$ cat src/rtl/servo_pkg.sv
// Shared constants, derivation helpers and FSM state type for the servo slew controller.
package servo_pkg;

    localparam int unsigned CLK_FREQ_DEF     = 32'd25_000_000;
    localparam int unsigned PWM_FREQ_DEF     = 32'd50;
    localparam int unsigned MIN_PULSE_US_DEF = 32'd500;
    localparam int unsigned MAX_PULSE_US_DEF = 32'd2500;
    localparam int unsigned STEP_TICKS_DEF   = 32'd2770;

    function automatic logic [31:0] calc_period(input logic [31:0] clk_freq, input logic [31:0] pwm_freq);
        return clk_freq / pwm_freq;
    endfunction

    function automatic logic [31:0] calc_pulse_ticks(input logic [31:0] clk_freq, input logic [31:0] pulse_us);
        return clk_freq / 32'd1_000_000 * pulse_us;
    endfunction

    function automatic logic [31:0] calc_ticks_per_deg(input logic [31:0] clk_freq, input logic [31:0] min_us,
                                                       input logic [31:0] max_us);
        return (calc_pulse_ticks(clk_freq, max_us) - calc_pulse_ticks(clk_freq, min_us)) / 32'd180;
    endfunction

    localparam logic [31:0] PERIOD_TICKS  = calc_period(CLK_FREQ_DEF, PWM_FREQ_DEF);
    localparam logic [31:0] MIN_TICKS     = calc_pulse_ticks(CLK_FREQ_DEF, MIN_PULSE_US_DEF);
    localparam logic [31:0] TICKS_PER_DEG = calc_ticks_per_deg(CLK_FREQ_DEF, MIN_PULSE_US_DEF, MAX_PULSE_US_DEF);
    localparam logic [31:0] CENTER_TICKS  = MIN_TICKS + 32'd90 * TICKS_PER_DEG;
    localparam logic [7:0]  ANGLE_MAX     = 8'd180;

    typedef enum logic [1:0] {
        IDLE = 2'd0,
        CALC = 2'd1,
        SLEW = 2'd2
    } state_e;

endpackage

$ cat src/rtl/servo_slew_if.sv
// Command handshake and PWM drive bundle between a command source and the slew controller.
interface servo_slew_if;
    logic        cmd_valid;
    logic [7:0]  cmd_angle;
    logic        cmd_ready;
    logic [31:0] duty_cycle;
    logic [31:0] period;
    logic        frame_tick;
    logic        busy;

    modport master (
        output cmd_valid, cmd_angle,
        input  cmd_ready, duty_cycle, period, frame_tick, busy
    );

    modport slave (
        input  cmd_valid, cmd_angle,
        output cmd_ready, duty_cycle, period, frame_tick, busy
    );
endinterface

$ cat src/rtl/servo_frame_timer.sv
// Free-running PWM frame counter; frame_tick is high for the last cycle of every frame.
module servo_frame_timer #(
    parameter logic [31:0] PERIOD_TICKS = servo_pkg::PERIOD_TICKS
) (
    input  logic clk,
    input  logic rst_n,
    output logic frame_tick
);
    localparam logic [31:0] LAST_CNT = PERIOD_TICKS - 32'd1;
    localparam logic [31:0] PRE_LAST = PERIOD_TICKS - 32'd2;

    logic [31:0] frame_cnt_r;
    logic        frame_tick_r;

    // Counter wraps at LAST_CNT; tick is registered one count early so it coincides with LAST_CNT.
    always_ff @(posedge clk or negedge rst_n) begin
        if (!rst_n) begin
            frame_cnt_r  <= 32'd0;
            frame_tick_r <= 1'b0;
        end else begin
            if (frame_cnt_r == LAST_CNT) begin
                frame_cnt_r <= 32'd0;
            end else begin
                frame_cnt_r <= frame_cnt_r + 32'd1;
            end
            frame_tick_r <= (frame_cnt_r == PRE_LAST);
        end
    end

    assign frame_tick = frame_tick_r;
endmodule

$ cat src/rtl/servo_slew_ctrl.sv
// Angle-command servo controller: converts angles to pulse widths and slews the PWM duty
// toward the target by at most one bounded step per frame.
module servo_slew_ctrl
    import servo_pkg::*;
#(
    parameter int unsigned CLK_FREQ     = CLK_FREQ_DEF,
    parameter int unsigned PWM_FREQ     = PWM_FREQ_DEF,
    parameter int unsigned MIN_PULSE_US = MIN_PULSE_US_DEF,
    parameter int unsigned MAX_PULSE_US = MAX_PULSE_US_DEF,
    parameter int unsigned STEP_TICKS   = STEP_TICKS_DEF
) (
    input  logic          clk,
    input  logic          rst_n,
    servo_slew_if.slave   bus
);
    localparam logic [31:0] L_PERIOD = calc_period(CLK_FREQ, PWM_FREQ);
    localparam logic [31:0] L_MIN    = calc_pulse_ticks(CLK_FREQ, MIN_PULSE_US);
    localparam logic [31:0] L_TPD    = calc_ticks_per_deg(CLK_FREQ, MIN_PULSE_US, MAX_PULSE_US);
    localparam logic [31:0] L_CENTER = L_MIN + 32'd90 * L_TPD;
    localparam logic [31:0] L_STEP   = STEP_TICKS;

    state_e      state_r, state_s;
    logic [7:0]  angle_r, angle_s;
    logic [31:0] target_r, target_s;
    logic [31:0] duty_r, duty_s;
    logic        ready_r;
    logic        busy_r;
    logic        frame_tick_s;
    logic        transfer_s;
    logic [7:0]  angle_clamped_s;
    logic        up_s;
    logic [31:0] diff_s;

    servo_frame_timer #(.PERIOD_TICKS(L_PERIOD)) u_timer (
        .clk        (clk),
        .rst_n      (rst_n),
        .frame_tick (frame_tick_s)
    );

    assign transfer_s      = bus.cmd_valid && ready_r;
    assign angle_clamped_s = (bus.cmd_angle > ANGLE_MAX) ? ANGLE_MAX : bus.cmd_angle;
    // Subtract in whichever direction keeps the unsigned difference from wrapping.
    assign up_s            = (target_r >= duty_r);
    assign diff_s          = up_s ? (target_r - duty_r) : (duty_r - target_r);

    // Next-state, angle latch, target calculation and per-frame duty step.
    always_comb begin
        state_s  = state_r;
        angle_s  = angle_r;
        target_s = target_r;
        duty_s   = duty_r;
        case (state_r)
            IDLE: begin
                if (transfer_s) begin
                    angle_s = angle_clamped_s;
                    state_s = CALC;
                end else begin
                    state_s = IDLE;
                end
            end
            CALC: begin
                target_s = L_MIN + {24'd0, angle_r} * L_TPD;
                state_s  = SLEW;
            end
            SLEW: begin
                if (frame_tick_s) begin
                    if (diff_s <= L_STEP) begin
                        duty_s  = target_r;
                        state_s = IDLE;
                    end else if (up_s) begin
                        duty_s = duty_r + L_STEP;
                    end else begin
                        duty_s = duty_r - L_STEP;
                    end
                end else begin
                    state_s = SLEW;
                end
                // A new command overrides the IDLE exit but not the step already taken.
                if (transfer_s) begin
                    angle_s = angle_clamped_s;
                    state_s = CALC;
                end else begin
                    angle_s = angle_r;
                end
            end
            default: begin
                state_s = IDLE;
            end
        endcase
    end

    // State and datapath registers; handshake and status flags are registered from next state.
    always_ff @(posedge clk or negedge rst_n) begin
        if (!rst_n) begin
            state_r  <= IDLE;
            angle_r  <= 8'd90;
            target_r <= L_CENTER;
            duty_r   <= L_CENTER;
            ready_r  <= 1'b1;
            busy_r   <= 1'b0;
        end else begin
            state_r  <= state_s;
            angle_r  <= angle_s;
            target_r <= target_s;
            duty_r   <= duty_s;
            ready_r  <= (state_s != CALC);
            busy_r   <= (state_s != IDLE);
        end
    end

    assign bus.cmd_ready  = ready_r;
    assign bus.busy       = busy_r;
    assign bus.duty_cycle = duty_r;
    assign bus.period     = L_PERIOD;
    assign bus.frame_tick = frame_tick_s;
endmodule

$ cat src/flat_wrapper.sv
// flat-port wrapper written by rule: the top's interface ports become plain ports
module servo_slew_ctrl_flat import servo_pkg::*;
#(
    parameter int unsigned CLK_FREQ     = CLK_FREQ_DEF,
    parameter int unsigned PWM_FREQ     = PWM_FREQ_DEF,
    parameter int unsigned MIN_PULSE_US = MIN_PULSE_US_DEF,
    parameter int unsigned MAX_PULSE_US = MAX_PULSE_US_DEF,
    parameter int unsigned STEP_TICKS   = STEP_TICKS_DEF
)
  (clk, rst_n, bus_cmd_valid, bus_cmd_angle, bus_cmd_ready, bus_duty_cycle, bus_period, bus_frame_tick, bus_busy);
  servo_slew_if bus_i ();
  input  logic clk;
  input  logic rst_n;
  input wire logic [$bits(bus_i.cmd_valid)-1:0] bus_cmd_valid;
  input wire logic [$bits(bus_i.cmd_angle)-1:0] bus_cmd_angle;
  output wire logic [$bits(bus_i.cmd_ready)-1:0] bus_cmd_ready;
  output wire logic [$bits(bus_i.duty_cycle)-1:0] bus_duty_cycle;
  output wire logic [$bits(bus_i.period)-1:0] bus_period;
  output wire logic [$bits(bus_i.frame_tick)-1:0] bus_frame_tick;
  output wire logic [$bits(bus_i.busy)-1:0] bus_busy;
  assign bus_i.cmd_valid = bus_cmd_valid;
  assign bus_i.cmd_angle = bus_cmd_angle;
  assign bus_cmd_ready = bus_i.cmd_ready;
  assign bus_duty_cycle = bus_i.duty_cycle;
  assign bus_period = bus_i.period;
  assign bus_frame_tick = bus_i.frame_tick;
  assign bus_busy = bus_i.busy;
  servo_slew_ctrl #(.CLK_FREQ(CLK_FREQ), .PWM_FREQ(PWM_FREQ), .MIN_PULSE_US(MIN_PULSE_US), .MAX_PULSE_US(MAX_PULSE_US), .STEP_TICKS(STEP_TICKS)) u_core (.clk(clk), .rst_n(rst_n), .bus(bus_i));
endmodule
$ cat config.mk
export PLATFORM = ihp-sg13g2
export DESIGN_NAME = servo_slew_ctrl_flat
export DESIGN_NICKNAME = d
export VERILOG_FILES = /design/src/rtl/servo_pkg.sv /design/src/rtl/servo_slew_if.sv /design/src/rtl/servo_frame_timer.sv /design/src/rtl/servo_slew_ctrl.sv /design/src/flat_wrapper.sv
export SDC_FILE = /design/constraint.sdc
export NUM_CORES = 1
export LEC_CHECK = 0
export BUFFER_PORTS_ARGS = -buffer_cell sg13g2_buf_2
export CAP_MARGIN = 20
export CELL_PAD_IN_SITES_DETAIL_PLACEMENT = 1
export CELL_PAD_IN_SITES_GLOBAL_PLACEMENT = 2
export CORE_MARGIN = 18
export CORE_UTILIZATION = 34
export DETAILED_ROUTE_END_ITERATION = 10
export GPL_TIMING_DRIVEN = 1
export PLACE_DENSITY_LB_ADDON = 0.1
export SYNTH_ARGS = -nofsm -noshare
export SYNTH_HDL_FRONTEND = slang
export SYNTH_HIERARCHICAL = 1
export SYNTH_SLANG_ARGS = --single-unit
$ cat constraint.sdc
create_clock -name clk -period 2.6 [get_ports clk]
set_clock_uncertainty 0.2 [all_clocks]
set_input_delay 0.78 -clock clk [delete_from_list [all_inputs] [get_ports clk]]
set_output_delay 0.78 -clock clk [all_outputs]
set_load 0.02 [all_outputs]
# Yosys cells after proc, flatten, opt, wreduce, memory -nomap -nowiden
# Index checks and enable logic that the tools add are counted.
# word_totals
in_bits	11
elab_cells	39
output_inout_bits	67
ff_bits	109
# classes
mul	1
order_cmp	3
n_reduce_logical	6
eq_ne	5
add_sub_neg	6
n_mux	10
# ops
operator	count
2-to-1 mux 32 bit	4
equality test 32 x 19 -> 1 bit, second input constant	2
subtractor 32 bit	2
adder 32 x 1 -> 32 bit, second input constant	1
adder 32 x 12 -> 32 bit, second input constant	1
>= comparator 32 bit	1
<= comparator 32 x 12 -> 1 bit, second input constant	1
subtractor 32 x 12 -> 32 bit, second input constant	1
adder 14 x 17 -> 18 bit, first input constant	1
multiplier 8 x 9 -> 17 bit, second input constant	1
greater-than comparator 8 bit, second input constant	1
2-to-1 mux 8 bit	1
2-to-1 mux 2 bit	3
case mux 2 bit (3 select lines)	1
AND reduction 2 bit	2
equality test 2 x 1 -> 1 bit, second input constant	1
equality test 2 bit, second input constant	1
logical NOT 2 bit	1
!= test 2 x 1 -> 1 bit, second input constant	1
nonzero test 2 bit	1
OR reduction 2 bit	1
logical AND 1 bit	1
2-to-1 mux 1 bit	1

# Longest topological paths before layout
# Gate-level depths: netlist (run 1).
# depth
depth_word	8
mapped_depth	19
ltp_nobuf	13

# Cells and area by module
# The synthesis (run 1) kept the hierarchy.
# modules_own_cells
mod	seq_area_each_um2	area_each_um2	instances	cells_each
servo_slew_ctrl	2988.3	12460.1	1	1028
servo_frame_timer	1616.6	2835.9	1	143

# Least setup slack after synthesis (run 1)
# OpenSTA, ideal clock, no wires.
# synth_path
path_type	register to register
startpoint	register u_core.duty_r[14] (netlist: u_core/bus.duty_cycle[14])
endpoint	register u_core.duty_r[15] (netlist: u_core/bus.duty_cycle[15])
setup_ns	0.128
required_ns	2.272
setup_slack_ns	-0.180
arrival_time_ns	2.452
period_less_slack_ns	2.780
path_stages_with_launch	19
n_path_buf	5
cell_sequence	dfrbpq_1 buf_16 xnor2_1 nand3_1 buf_4 nor2_2 a221oi_1 a21o_1 buf_2 buf_8 a221oi_1 or4_1 a221oi_1 or4_1 a221oi_1 nor4_2 buf_8 mux2_1 a22oi_1
# synth_via
elab_chain_len	4
elab_cells_between_ends	9
cone_classes	4 x add/sub; 2 x order compare; 3 x mux
# synth_rtl
element	line	text
start: declaration	servo_slew_ctrl.sv:25	logic [31:0] duty_r, duty_s;
start signal: assignment	servo_slew_ctrl.sv:105	duty_r <= duty_s;
subtractor 32 bit / >= comparator 32 bit (equally long branches)	servo_slew_ctrl.sv:44, servo_slew_ctrl.sv:43	
2-to-1 mux 32 bit	servo_slew_ctrl.sv:44	assign diff_s = up_s ? (target_r - duty_r) : (duty_r - target_r);
<= comparator 32 x 12 -> 1 bit	servo_slew_ctrl.sv:67	if (diff_s <= L_STEP) begin
2-to-1 mux 32 bit *	servo_slew_ctrl.sv:67	
# Mark *: on every way between the ends. The rest lies on a longest branch, timed or not.
# A chain may end at the register's enable or synchronous reset.

# Worst setup path in the final report (run 1)
# layout_path
startpoint	register u_core.target_r[14]
endpoint	register u_core.duty_r[16] (netlist: u_core/bus.duty_cycle[16])
# layout_via
elab_chain_len	4
elab_cells_between_ends	7
cone_classes	2 x add/sub; 2 x order compare; 3 x mux
# layout_rtl
element	line	text
start: declaration	servo_slew_ctrl.sv:24	logic [31:0] target_r, target_s;
start signal: assignment	servo_slew_ctrl.sv:104	target_r <= target_s;
subtractor 32 bit / >= comparator 32 bit (equally long branches)	servo_slew_ctrl.sv:44, servo_slew_ctrl.sv:43	
2-to-1 mux 32 bit	servo_slew_ctrl.sv:44	
<= comparator 32 x 12 -> 1 bit	servo_slew_ctrl.sv:67	
2-to-1 mux 32 bit *	servo_slew_ctrl.sv:67	
# Marks and branches as above.

==> results of run 1 <==
-- per-stage QoR --
step | area [um2] | hold slack (ns) | setup TNS [ns] | setup slack, ns
6_report | 18800 | 0.0891 | -7.28 | -0.285
3_3_place_gp | 17300 | 0.0801 | -9.60 | -0.347
3_5_place_dp | 17300 | 0.0887 | -9.34 | -0.338
5_1_grt | 18800 | 0.112 | -13.95 | -0.496
2_1_floorplan | 15500 | 0.0601 | -0.315 | -0.0480
4_1_cts | 18600 | 0.0947 | -4.70 | -0.195
-- synthesized netlist by cell type, types with 4 or more instances --
master      n  area share [%]
nor4_1     10            0.71
a22oi_1    33             2.3
buf_8      15             2.3
nand2_1   147             7.0
nand3b_1   16             1.3
and4_1     12             1.1
nand4_1    28             2.0
buf_4      11             1.0
inv_1      51             1.8
o21ai_1   127             7.5
mux2_1     20             2.4
a21oi_1    58             3.4
a21oi_2     4            0.38
or2_1      18             1.1
buf_1      77             3.7
a221oi_1   26             2.5
nor3_1     32             1.9
xnor2_1    57             5.4
dfrbpq_1   94              30
nand2b_1   46             2.7
and2_1     36             2.1
and3_1      5            0.42
or3_1       8            0.66
nor2b_1    21             1.2
or4_1      15             1.4
nor4_2      4            0.57
buf_2      16            0.95
nand3_1    63             3.7
nor2_1     65             3.1
a21o_1     16             1.3
nor2b_2     5            0.42
xor2_1     23             2.2
-- critical path, stage by stage, from the launching register on --
cell and delay [ns]:
dfrbpq_1 0.25, xnor2_1 0.14, nand3_1 0.18, nor2_2 0.09, a221oi_1 0.12, buf_1 0.12, a21oi_2 0.11, buf_2 0.12
a221oi_1 0.04, or4_1 0.23, a221oi_1 0.12, or4_1 0.16, a221oi_1 0.10, nor4_2 0.22, buf_4 0.20, buf_8 0.09
buf_1 0.07, buf_1 0.07, nand3_1 0.07, nand4_1 0.06
-- timing repair --
| action | CTS | global route |
|---|---|---|
| setup buffers | 36 | 21 |
| pin swaps | 30 | 19 |
| gates resized for setup | 35 | 23 |
| hold buffers | 0 | 0 |
| endpoints found under the hold margin | 0 | 0 |
| setup endpoints to repair | 33 | 37 |
-- cell type report --
class / instances / area [um2]
Clock buffer: 30 / 844
Clock inverter: 2 / 10.9
Fill cell: 3344 / 25200
Tie cell: 32 / 232
Timing Repair Buffer: 439 / 3600
Sequential cell: 94 / 4630
Inverter: 53 / 296
Multi-Input combinational cell: 902 / 9230
-- worst max path at each step --
stage,startpoint,endpoint,slack [ns]
2_1_floorplan,u_core/bus.duty_cycle[14],u_core/bus.duty_cycle[15],-0.05
3_3_place_gp,u_core/target_r[9],u_core/bus.duty_cycle[3],-0.35
3_5_place_dp,u_core/target_r[9],u_core/bus.duty_cycle[2],-0.34
4_1_cts,u_core/target_r[0],u_core/bus.duty_cycle[5],-0.20
5_1_grt,u_core/target_r[0],u_core/bus.duty_cycle[5],-0.50
6_report,u_core/target_r[14],u_core/bus.duty_cycle[16],-0.29
-- registers in the layout, summed over array words and instances, names as in the netlist --
signal / cells
u_core/bus.duty_cycle: 32
u_core/bus.busy: 1
u_core/state_r: 2
u_core/angle_r: 8
u_core/bus.cmd_ready: 1
u_core/u_timer/frame_tick: 1
u_core/u_timer/frame_cnt_r: 32
u_core/target_r: 17
-- per-layer routing --
metal   track usage (%)  part of all wire (%)
Metal5                0                 0.012
Metal4            0.163                   1.4
Metal3             14.6                    46
Metal2             21.2                    53
-- cell families after synthesis --
group                     after synthesis  share of synthesized area [%]
other                                   2                         0.0949
muxes                                  20                           2.37
buffers and inverters                 173                           10.2
xor gates and xnor gates               80                           7.59
DFF                                    94                           30.1
AOI/OAI and AO/OA                     264                           17.5
and+or+nand+nor                       538                           32.2
-- power groups by stage --
stage,combinational [mW],sequential (mW),clock [mW]
after global routing,4.28,2.31,1.58
after global placement,3.54,2.29,0
after CTS,3.75,2.29,1.52
final,3.86,2.29,1.49
after detailed placement,3.57,2.30,0
after floorplan,2.48,2.22,0
==> metrics.cfg, run 1 <==
[status]
status = complete, but fails checks
failed_checks = max-fanout violations, negative setup slack

[clock_network]
numCtsBuffers = 17
cts_root_buffer = buf_8
htreeDepth = 4
numClockSinks = 94
clock_latency_ns = 0.30
clkTransAtPathRegs_ns = 0.03
cts_tree = built
clockBufferDepth = 2

[timing]
fin_crit_ns = 2.89
layout_setup_ws_ns = -0.285
maxSlewViolCount = 0
hold_viol_final = 0
tightestPinTransition_ns = 0.339
setup_violations = 33
rsz0062_at_grt = yes
fin_crit_sh_pct = 111
drv_fanout = 1
fmax_ghz = 0.347
max_slew_margin_pct = 86.5

[finish]
area_growth_pct = 23.1
layout_common_cells = buf_1, nand2_1, o21ai_1
drive_gt1_share_pct = 11.5
layoutNonFillerInstCount = 1552
postLayoutCoreUtil_pct = 42.8
n_antenna_cell = 0
fin_nets = 1550
layout_commonest_cell = buf_1

[drt]
drtAntennaViolNets = 0
drc = 0
drtIter0Drc = 413
metal2_length_um = 21700
drt_wl_total_um = 41000
drt-vias-per-instance = 5.89
drt-wirelength-per-cell_um = 26.4
num_vias = 9137
dr_wl_metal4_um = 568
dr.pass1.iters = 5
wl_metal3_um = 18700

[placement]
hpwl_um = 33400
gp_congestion = 0.475
io_buffers = 45
placed_cells = 1465

[power_and_ir_drop]
finalPower_mw = 7.64
p_switching_mw = 2.74
p_seq_share_pct = 30.0
power.share.combinational_pct = 50.5
intPower_mw = 4.90
p_per_area_nw_per_um2 = 405
peakVddDrop_v = 0.0109
p_clk_share_pct = 19.5
p_leak_nw = 1510
swShare_pct = 35.8

[floorplan]
io-pin-count = 78
die_h_um = 248
start_util_pct = 34.8
rows = 55
tap_cells = 0
die_area_um2 = 61600
die_width_um = 248
core-area_um2 = 44000

[worst_hold_path]
hp-start = u_core/u_timer/frame_cnt_r[31]
whs_path_depth = 1
min_path_type = reg -> reg
hold-path-endpoint = u_core/u_timer/frame_cnt_r[31]

[yosys]
ys_types = 40
syn_inst = 1171
ys_seq_elements = 94
ys_warn_count = 5
yosysSeqAreaShare_pct = 30.1
syn_area_per_cell_um2 = 13.1
synth_ff_type = dfrbpq_1
syn-cell-area_um2 = 15300

[setup_path]
reg2reg_slack_ns = -0.29
crit_fanout = 7
r2r_start = u_core/target_r[14]
reg2reg_to = u_core/bus.duty_cycle[16]
cp.required_ns = 2.58
end_kind = flop
ff2ff_path_depth = 19
arrival_ns = 2.87
path_class = reg -> reg
critPathLaunchType = flop

[global_route]
antenna_found_initial = 0
grt_usage_pct = 8.81
overflow = 0
grt_first_pass_wirelength_um = 64500
grt_pass1_vias = 9813
grt_max_degree = 17

[job]
maxCapViolations = 0

No activity file was read; power rests on OpenSTA's default activity.
==> inputs of run 2 (changes only) <==
- CORE_UTILIZATION: 34 -> 35
- CTS_CLUSTER_DIAMETER: default -> 200
==> run 2 against run 1 <==
Against the previous run:
- the flow still finishes with violations (max-fanout violations, negative setup slack)
- total power is 0.59% higher
- combinational power is 2% higher
- first-iteration DRC count is 18% higher
- largest power group unchanged
- critical path depth is 1 lower
- final area is 0.53% lower
- critical endpoint unchanged
- sequential cell count stayed put
- critical path type unchanged
==> metrics.cfg, run 2 (synthesis results as in run 1) <==
[status]
status = complete, but fails checks
failed_checks = max-fanout violations, negative setup slack

[drt]
drc = 0  ; unchanged
dr.pass1.iters = 7  ; +2
num_vias = 9004  ; -1.5%
drt_wl_total_um = 40700  ; -0.78%
drtAntennaViolNets = 0  ; unchanged
drt-vias-per-instance = 5.93  ; +0.75%
drt-wirelength-per-cell_um = 26.8  ; +1.4%
drtIter0Drc = 489  ; +18%

[setup_path]
arrival_ns = 2.79  ; -0.08 ns
critPathLaunchType = flop
path_class = reg -> reg
crit_chain = or3_1 -> nor4_2 -> nand3_1 -> buf_4 -> or3_1 -> a21o_2 -> buf_8 -> nand3_1 -> nand3b_1 -> and4_1 -> or4_1 -> a221oi_1 -> nor4_2 -> buf_8 -> buf_16 -> buf_8 -> or4_1 -> nand4_1
reg2reg_slack_ns = -0.22  ; +0.07 ns
crit_path_frequent_cell = buf_8
end_kind = flop
ff2ff_path_depth = 18  ; -1
reg2reg_to = u_core/bus.duty_cycle[16]
slowest_stage = or4_1
r2r_start = u_core/bus.duty_cycle[27]
slowest_delay_ns = 0.21  ; -0.04 ns
crit_fanout = 8  ; +1
cp.required_ns = 2.57  ; about the same

[timing]
setup_violations = 33  ; unchanged
maxSlewViolCount = 0  ; unchanged
hold_ws_ns = 0.0923  ; +0.00311 ns
hold_viol_final = 0  ; unchanged
max_slew_margin_pct = 85.4  ; -1.1 points
fmax_ghz = 0.355  ; +2.3%
tightestPinTransition_ns = 0.367  ; +0.0279 ns
fin_crit_sh_pct = 108  ; -2.5 points
drv_fanout = 1  ; unchanged
layout_setup_ws_ns = -0.220  ; +0.0651 ns
fin_crit_ns = 2.82  ; -0.0651 ns
tns_ns = -5.47  ; +1.82 ns
rsz0062_at_grt = yes

[finish]
layout_commonest_cell = buf_1
n_antenna_cell = 0  ; unchanged
fillCellCount = 3273  ; -2.1%
drive_gt1_share_pct = 11.3  ; -0.20 points
postLayoutCoreUtil_pct = 43.2  ; +0.36 points
fin_nets = 1521  ; -1.9%
layout_common_cells = buf_1, nand2_1, o21ai_1
area_growth_pct = 22.5
layoutNonFillerInstCount = 1518  ; -2.2%
fin_area_um2 = 18700  ; -0.53%
multi_input_area_um2 = 9220  ; about the same
seq_area_um2 = 4630  ; +0.12%

[floorplan]
tap_cells = 0  ; unchanged
start_util_pct = 35.2  ; +0.48 points
die_area_um2 = 60100  ; -2.4%
core-area_um2 = 43400  ; -1.4%
die_width_um = 245  ; -1.2%
io-pin-count = 78  ; unchanged
die_h_um = 245  ; -1.2%
rows = 55  ; unchanged

[global_route]
antenna_found_initial = 0  ; unchanged
grt_pass1_vias = 9676  ; -1.4%
grt_max_degree = 17  ; unchanged
grt_usage_pct = 8.85  ; +0.044 points
overflow = 0  ; unchanged
grt_first_pass_wirelength_um = 63600  ; -1.4%

[worst_hold_path]
whs_path_depth = 1  ; unchanged
min_path_type = reg -> reg
hp-start = u_core/u_timer/frame_cnt_r[22]
hold-path-endpoint = u_core/u_timer/frame_cnt_r[22]

[placement]
hpwl_um = 33400  ; about the same
gp_congestion = 0.480  ; +0.95%
placed_cells = 1453  ; -0.82%
placed_cell_area_um2 = 17200  ; -0.32%
io_buffers = 45  ; unchanged
post-place-ws_ns = -0.305  ; +0.0339 ns

[power_and_ir_drop]
peakVddDrop_v = 0.0110  ; +0.61%
finalPower_mw = 7.68  ; +0.59%
p_leak_nw = 1490  ; -1.4%
p_per_area_nw_per_um2 = 410  ; +1.1%

[clock_network]
clkTransAtPathRegs_ns = 0.03  ; about the same
clockBufferDepth = 2  ; unchanged
holdBufCountCts = 0  ; unchanged
numCtsBuffers = 17  ; unchanged
clock_latency_ns = 0.30  ; about the same
htreeDepth = 4  ; unchanged
cts_tree = built
cts_root_buffer = buf_8
numClockSinks = 94  ; unchanged

[job]
maxCapViolations = 0  ; unchanged

## run 2: cell type report
class,instances,area share [%]
tie,32,1.24
clock inverter,2,0.0581
sequential,94,24.7
multi-input combinational,902,49.2
inverter,53,1.56
clock buffer,25,4.31
timing repair buffer,410,18.9
## run 2: worst max path at each step
stage,start,endpoint
after CTS,u_core/bus.duty_cycle[27],u_core/bus.duty_cycle[2]
after detailed placement,u_core/bus.duty_cycle[22],u_core/bus.duty_cycle[28]
after floorplan,u_core/bus.duty_cycle[14],u_core/bus.duty_cycle[15]
after global placement,u_core/target_r[7],u_core/bus.duty_cycle[26]
after global routing,u_core/bus.duty_cycle[27],u_core/bus.duty_cycle[6]
final,u_core/bus.duty_cycle[27],u_core/bus.duty_cycle[16]
## run 2: repair_timing
action | CTS | global route
setup endpoints to repair | 34 | 36
pin swaps | 22 | 28
gates resized for setup | 32 | 33
gates cloned | 0 | 0
endpoints found under the hold margin | 0 | 0
setup buffers | 22 | 17
## run 2: report_power, final
group	switching (mW)	total (mW)	internal [mW]
Combinational	2.14	3.95	1.81
Sequential	0.116	2.28	2.16
Clock	0.499	1.46	0.958
## run 2: per-layer routing
metal | routed length, um | part of all wire (%) | GRT usage [%]
Metal5 | 11 | 0.027 | 0
Metal4 | 462 | 1.1 | 0
Metal3 | 18600 | 46 | 14.6
Metal2 | 21600 | 53 | 21.5
## run 2: critical path, delay by kind of cell (launching register included)
kind	cells	cell delay, ns
flops	1	0.18
simple gates	11	1.43
buf+inv	5	0.48
compound gates	2	0.41
==> inputs of run 3 (changes only) <==
- clock period: 2.6 -> 2.4 ns (I/O delays scaled with it)
==> run 3 against run 2 <==
Against the previous run:
- the flow still finishes with violations (max-fanout violations, negative setup slack)
- sequential power grew 8%
- critical path depth up 4
- cell count increased by 1.9%
- total power is 6.9% higher
- maximum frequency decreased by 4.0%
- via count increased by 1.2%
- sequential cell count is the same
- wire length shrank 0.86%
- critical path type unchanged
- highest routed layer is now Metal4
- clock-buffer cell count is 1 higher
==> metrics.cfg, run 3 (synthesis results as in run 1) <==
[worst_hold_path]
whs_path_depth = 1  ; unchanged
min_path_type = reg -> reg

[status]
status = complete, but fails checks
failed_checks = max-fanout violations, negative setup slack

[timing]
tightestPinTransition_ns = 0.331  ; -0.0359 ns
maxSlewViolCount = 0  ; unchanged
drv_fanout = 1  ; unchanged
setup_violations = 35  ; +6.1%
fin_crit_ns = 2.94  ; +0.117 ns
hold_viol_final = 0  ; unchanged
layout_setup_ws_ns = -0.538  ; -0.317 ns
max_slew_margin_pct = 86.8  ; +1.4 points
rsz0062_at_grt = yes
fin_crit_sh_pct = 122  ; +14 points
fmax_ghz = 0.340  ; -4.0%

[power_and_ir_drop]
finalPower_mw = 8.21  ; +6.9%
peakVddDrop_v = 0.0107  ; -2.5%
p_leak_nw = 1480  ; -0.73%
p_switching_mw = 2.96  ; +7.6%
p_per_area_nw_per_um2 = 438  ; +6.8%
p_seq_share_pct = 30.1  ; +0.5 points
intPower_mw = 5.25  ; +6.5%
power.share.combinational_pct = 50.8  ; -0.6 points
swShare_pct = 36.1  ; +0.23 points
p_clk_share_pct = 19.2  ; +0.2 points

[clock_network]
htreeDepth = 4  ; unchanged
numClockSinks = 94  ; unchanged
cts_root_buffer = buf_8
cts_tree = built
numCtsBuffers = 17  ; unchanged
holdBufCountCts = 0  ; unchanged
clockBufferDepth = 2  ; unchanged
clkTransAtPathRegs_ns = 0.03  ; about the same
clock_latency_ns = 0.31  ; about the same

[floorplan]
tap_cells = 0  ; unchanged
core-area_um2 = 43400  ; unchanged
io-pin-count = 78  ; unchanged
die_width_um = 245  ; unchanged
die_area_um2 = 60100  ; unchanged
die_h_um = 245  ; unchanged
rows = 55  ; unchanged
start_util_pct = 35.2  ; unchanged

[drt]
drt-vias-per-instance = 5.89  ; -0.65%
drt_wl_total_um = 40400  ; -0.86%
drtAntennaViolNets = 0  ; unchanged
drc = 0  ; unchanged
metal2_length_um = 21700  ; +0.18%
drtIter0Drc = 342  ; -30%
dr_wl_metal4_um = 251  ; -46%
num_vias = 9116  ; +1.2%
drt-wirelength-per-cell_um = 26.1  ; -2.7%
wl_metal3_um = 18400  ; -0.91%
dr.pass1.iters = 4  ; -3

[finish]
fin_area_um2 = 18700  ; about the same
drive_gt1_share_pct = 10.4  ; -0.92 points
n_antenna_cell = 0  ; unchanged
layout_common_cells = buf_1, nand2_1, o21ai_1
layoutNonFillerInstCount = 1547  ; +1.9%
layout_commonest_cell = buf_1
area_growth_pct = 22.5  ; about the same
fin_nets = 1549  ; +1.8%

[setup_path]
crit_fanout = 8  ; unchanged
arrival_ns = 2.91  ; +0.12 ns
reg2reg_slack_ns = -0.54  ; -0.32 ns
critPathLaunchType = flop
ff2ff_path_depth = 22  ; +4
cp.required_ns = 2.38  ; -0.19 ns
path_class = reg -> reg
end_kind = flop

[placement]
gp_congestion = 0.480  ; +0.13%
post-place-ws_ns = -0.726  ; -0.421 ns
hpwl_um = 33200  ; -0.63%
io_buffers = 45  ; unchanged
placed_cells = 1478  ; +1.7%
placed_cell_area_um2 = 17400  ; +0.92%

[job]
maxCapViolations = 0  ; unchanged

[global_route]
antenna_found_initial = 0  ; unchanged
grt_first_pass_wirelength_um = 64500  ; +1.4%
grt_usage_pct = 8.94  ; +0.090 points
grt_pass1_vias = 9839  ; +1.7%
grt_max_degree = 17  ; unchanged
overflow = 0  ; unchanged

==> run 3: cell types whose count changed in the layout (fill, tap and decap cells not counted), sizes merged <==
cell / previous run / this run
buf: 435 / 464
==> run 3: stage by stage <==
stage / utilization, % / TNS, ns / hold slack [ns]
2_1_floorplan: - / -6.13 / 0.0601
3_3_place_gp: 40.1 / -19.99 / 0.0777
3_5_place_dp: 40.1 / -21.47 / 0.0808
4_1_cts: 42.9 / -13.67 / 0.0890
5_1_grt: 43.2 / -21.44 / 0.107
6_report: 43.2 / -15.71 / 0.0878
==> run 3: critical path: stages (launching register included) <==
cell	delay, ns
dfrbpq_1	0.19
nand2b_2	0.12
a221oi_1	0.14
buf_2	0.14
buf_1	0.07
buf_1	0.06
buf_1	0.06
nor2_1	0.04
a221oi_1	0.18
buf_1	0.14
a21oi_2	0.06
buf_1	0.08
nand3b_1	0.12
and4_1	0.11
or4_1	0.22
a221oi_1	0.22
nor4_2	0.07
buf_2	0.11
buf_8	0.10
buf_8	0.08
nand2b_1	0.10
buf_8	0.11
o21ai_1	0.08
==> run 3: repair_timing <==
| item | CTS | global route |
|---|---|---|
| setup buffers | 38 | 4 |
| setup endpoints to repair | 36 | 39 |
| gates resized for setup | 26 | 17 |
| pin swaps | 19 | 18 |
==> run 3: layout make-up <==
type	count	area [um2]
Sequential cell	94	4630
Inverter	53	292
Clock inverter	2	10.9
Fill cell	3285	24700
Multi-Input combinational cell	902	9220
Clock buffer	26	815
Timing Repair Buffer	438	3550
Tie cell	32	232
==> run 3: power by group through the flow <==
stage	clock network (mW)	logic, mW	registers, mW
2_1_floorplan	0	2.68	2.41
4_1_cts	1.61	4.09	2.47
3_3_place_gp	0	3.82	2.48
5_1_grt	1.68	4.63	2.49
6_report	1.58	4.17	2.47
3_5_place_dp	0	3.86	2.49
==> run 3: path summary, 6_finish.rpt <==
check                                          startpoint                              to
setup / recovery                       u_core/target_r[0]       u_core/bus.duty_cycle[21]
hold / removal             u_core/u_timer/frame_cnt_r[26]  u_core/u_timer/frame_cnt_r[26]
setup reg to reg                       u_core/target_r[0]       u_core/bus.duty_cycle[21]
hold reg to reg            u_core/u_timer/frame_cnt_r[26]  u_core/u_timer/frame_cnt_r[26]
max in group asynchronous                           rst_n   u_core/u_timer/frame_cnt_r[1]
min in group asynchronous                           rst_n        u_core/bus.duty_cycle[8]
==> run 3: routing by layer <==
layer / vias up / track usage [%] / part of all wire [%]
Metal2: 4242 / 21.8 / 54
Metal3: 53 / 14.7 / 46
Metal1: 4821 / - / -
Metal4: 0 / 0 / 0.62
Metal5: - / 0 / 0
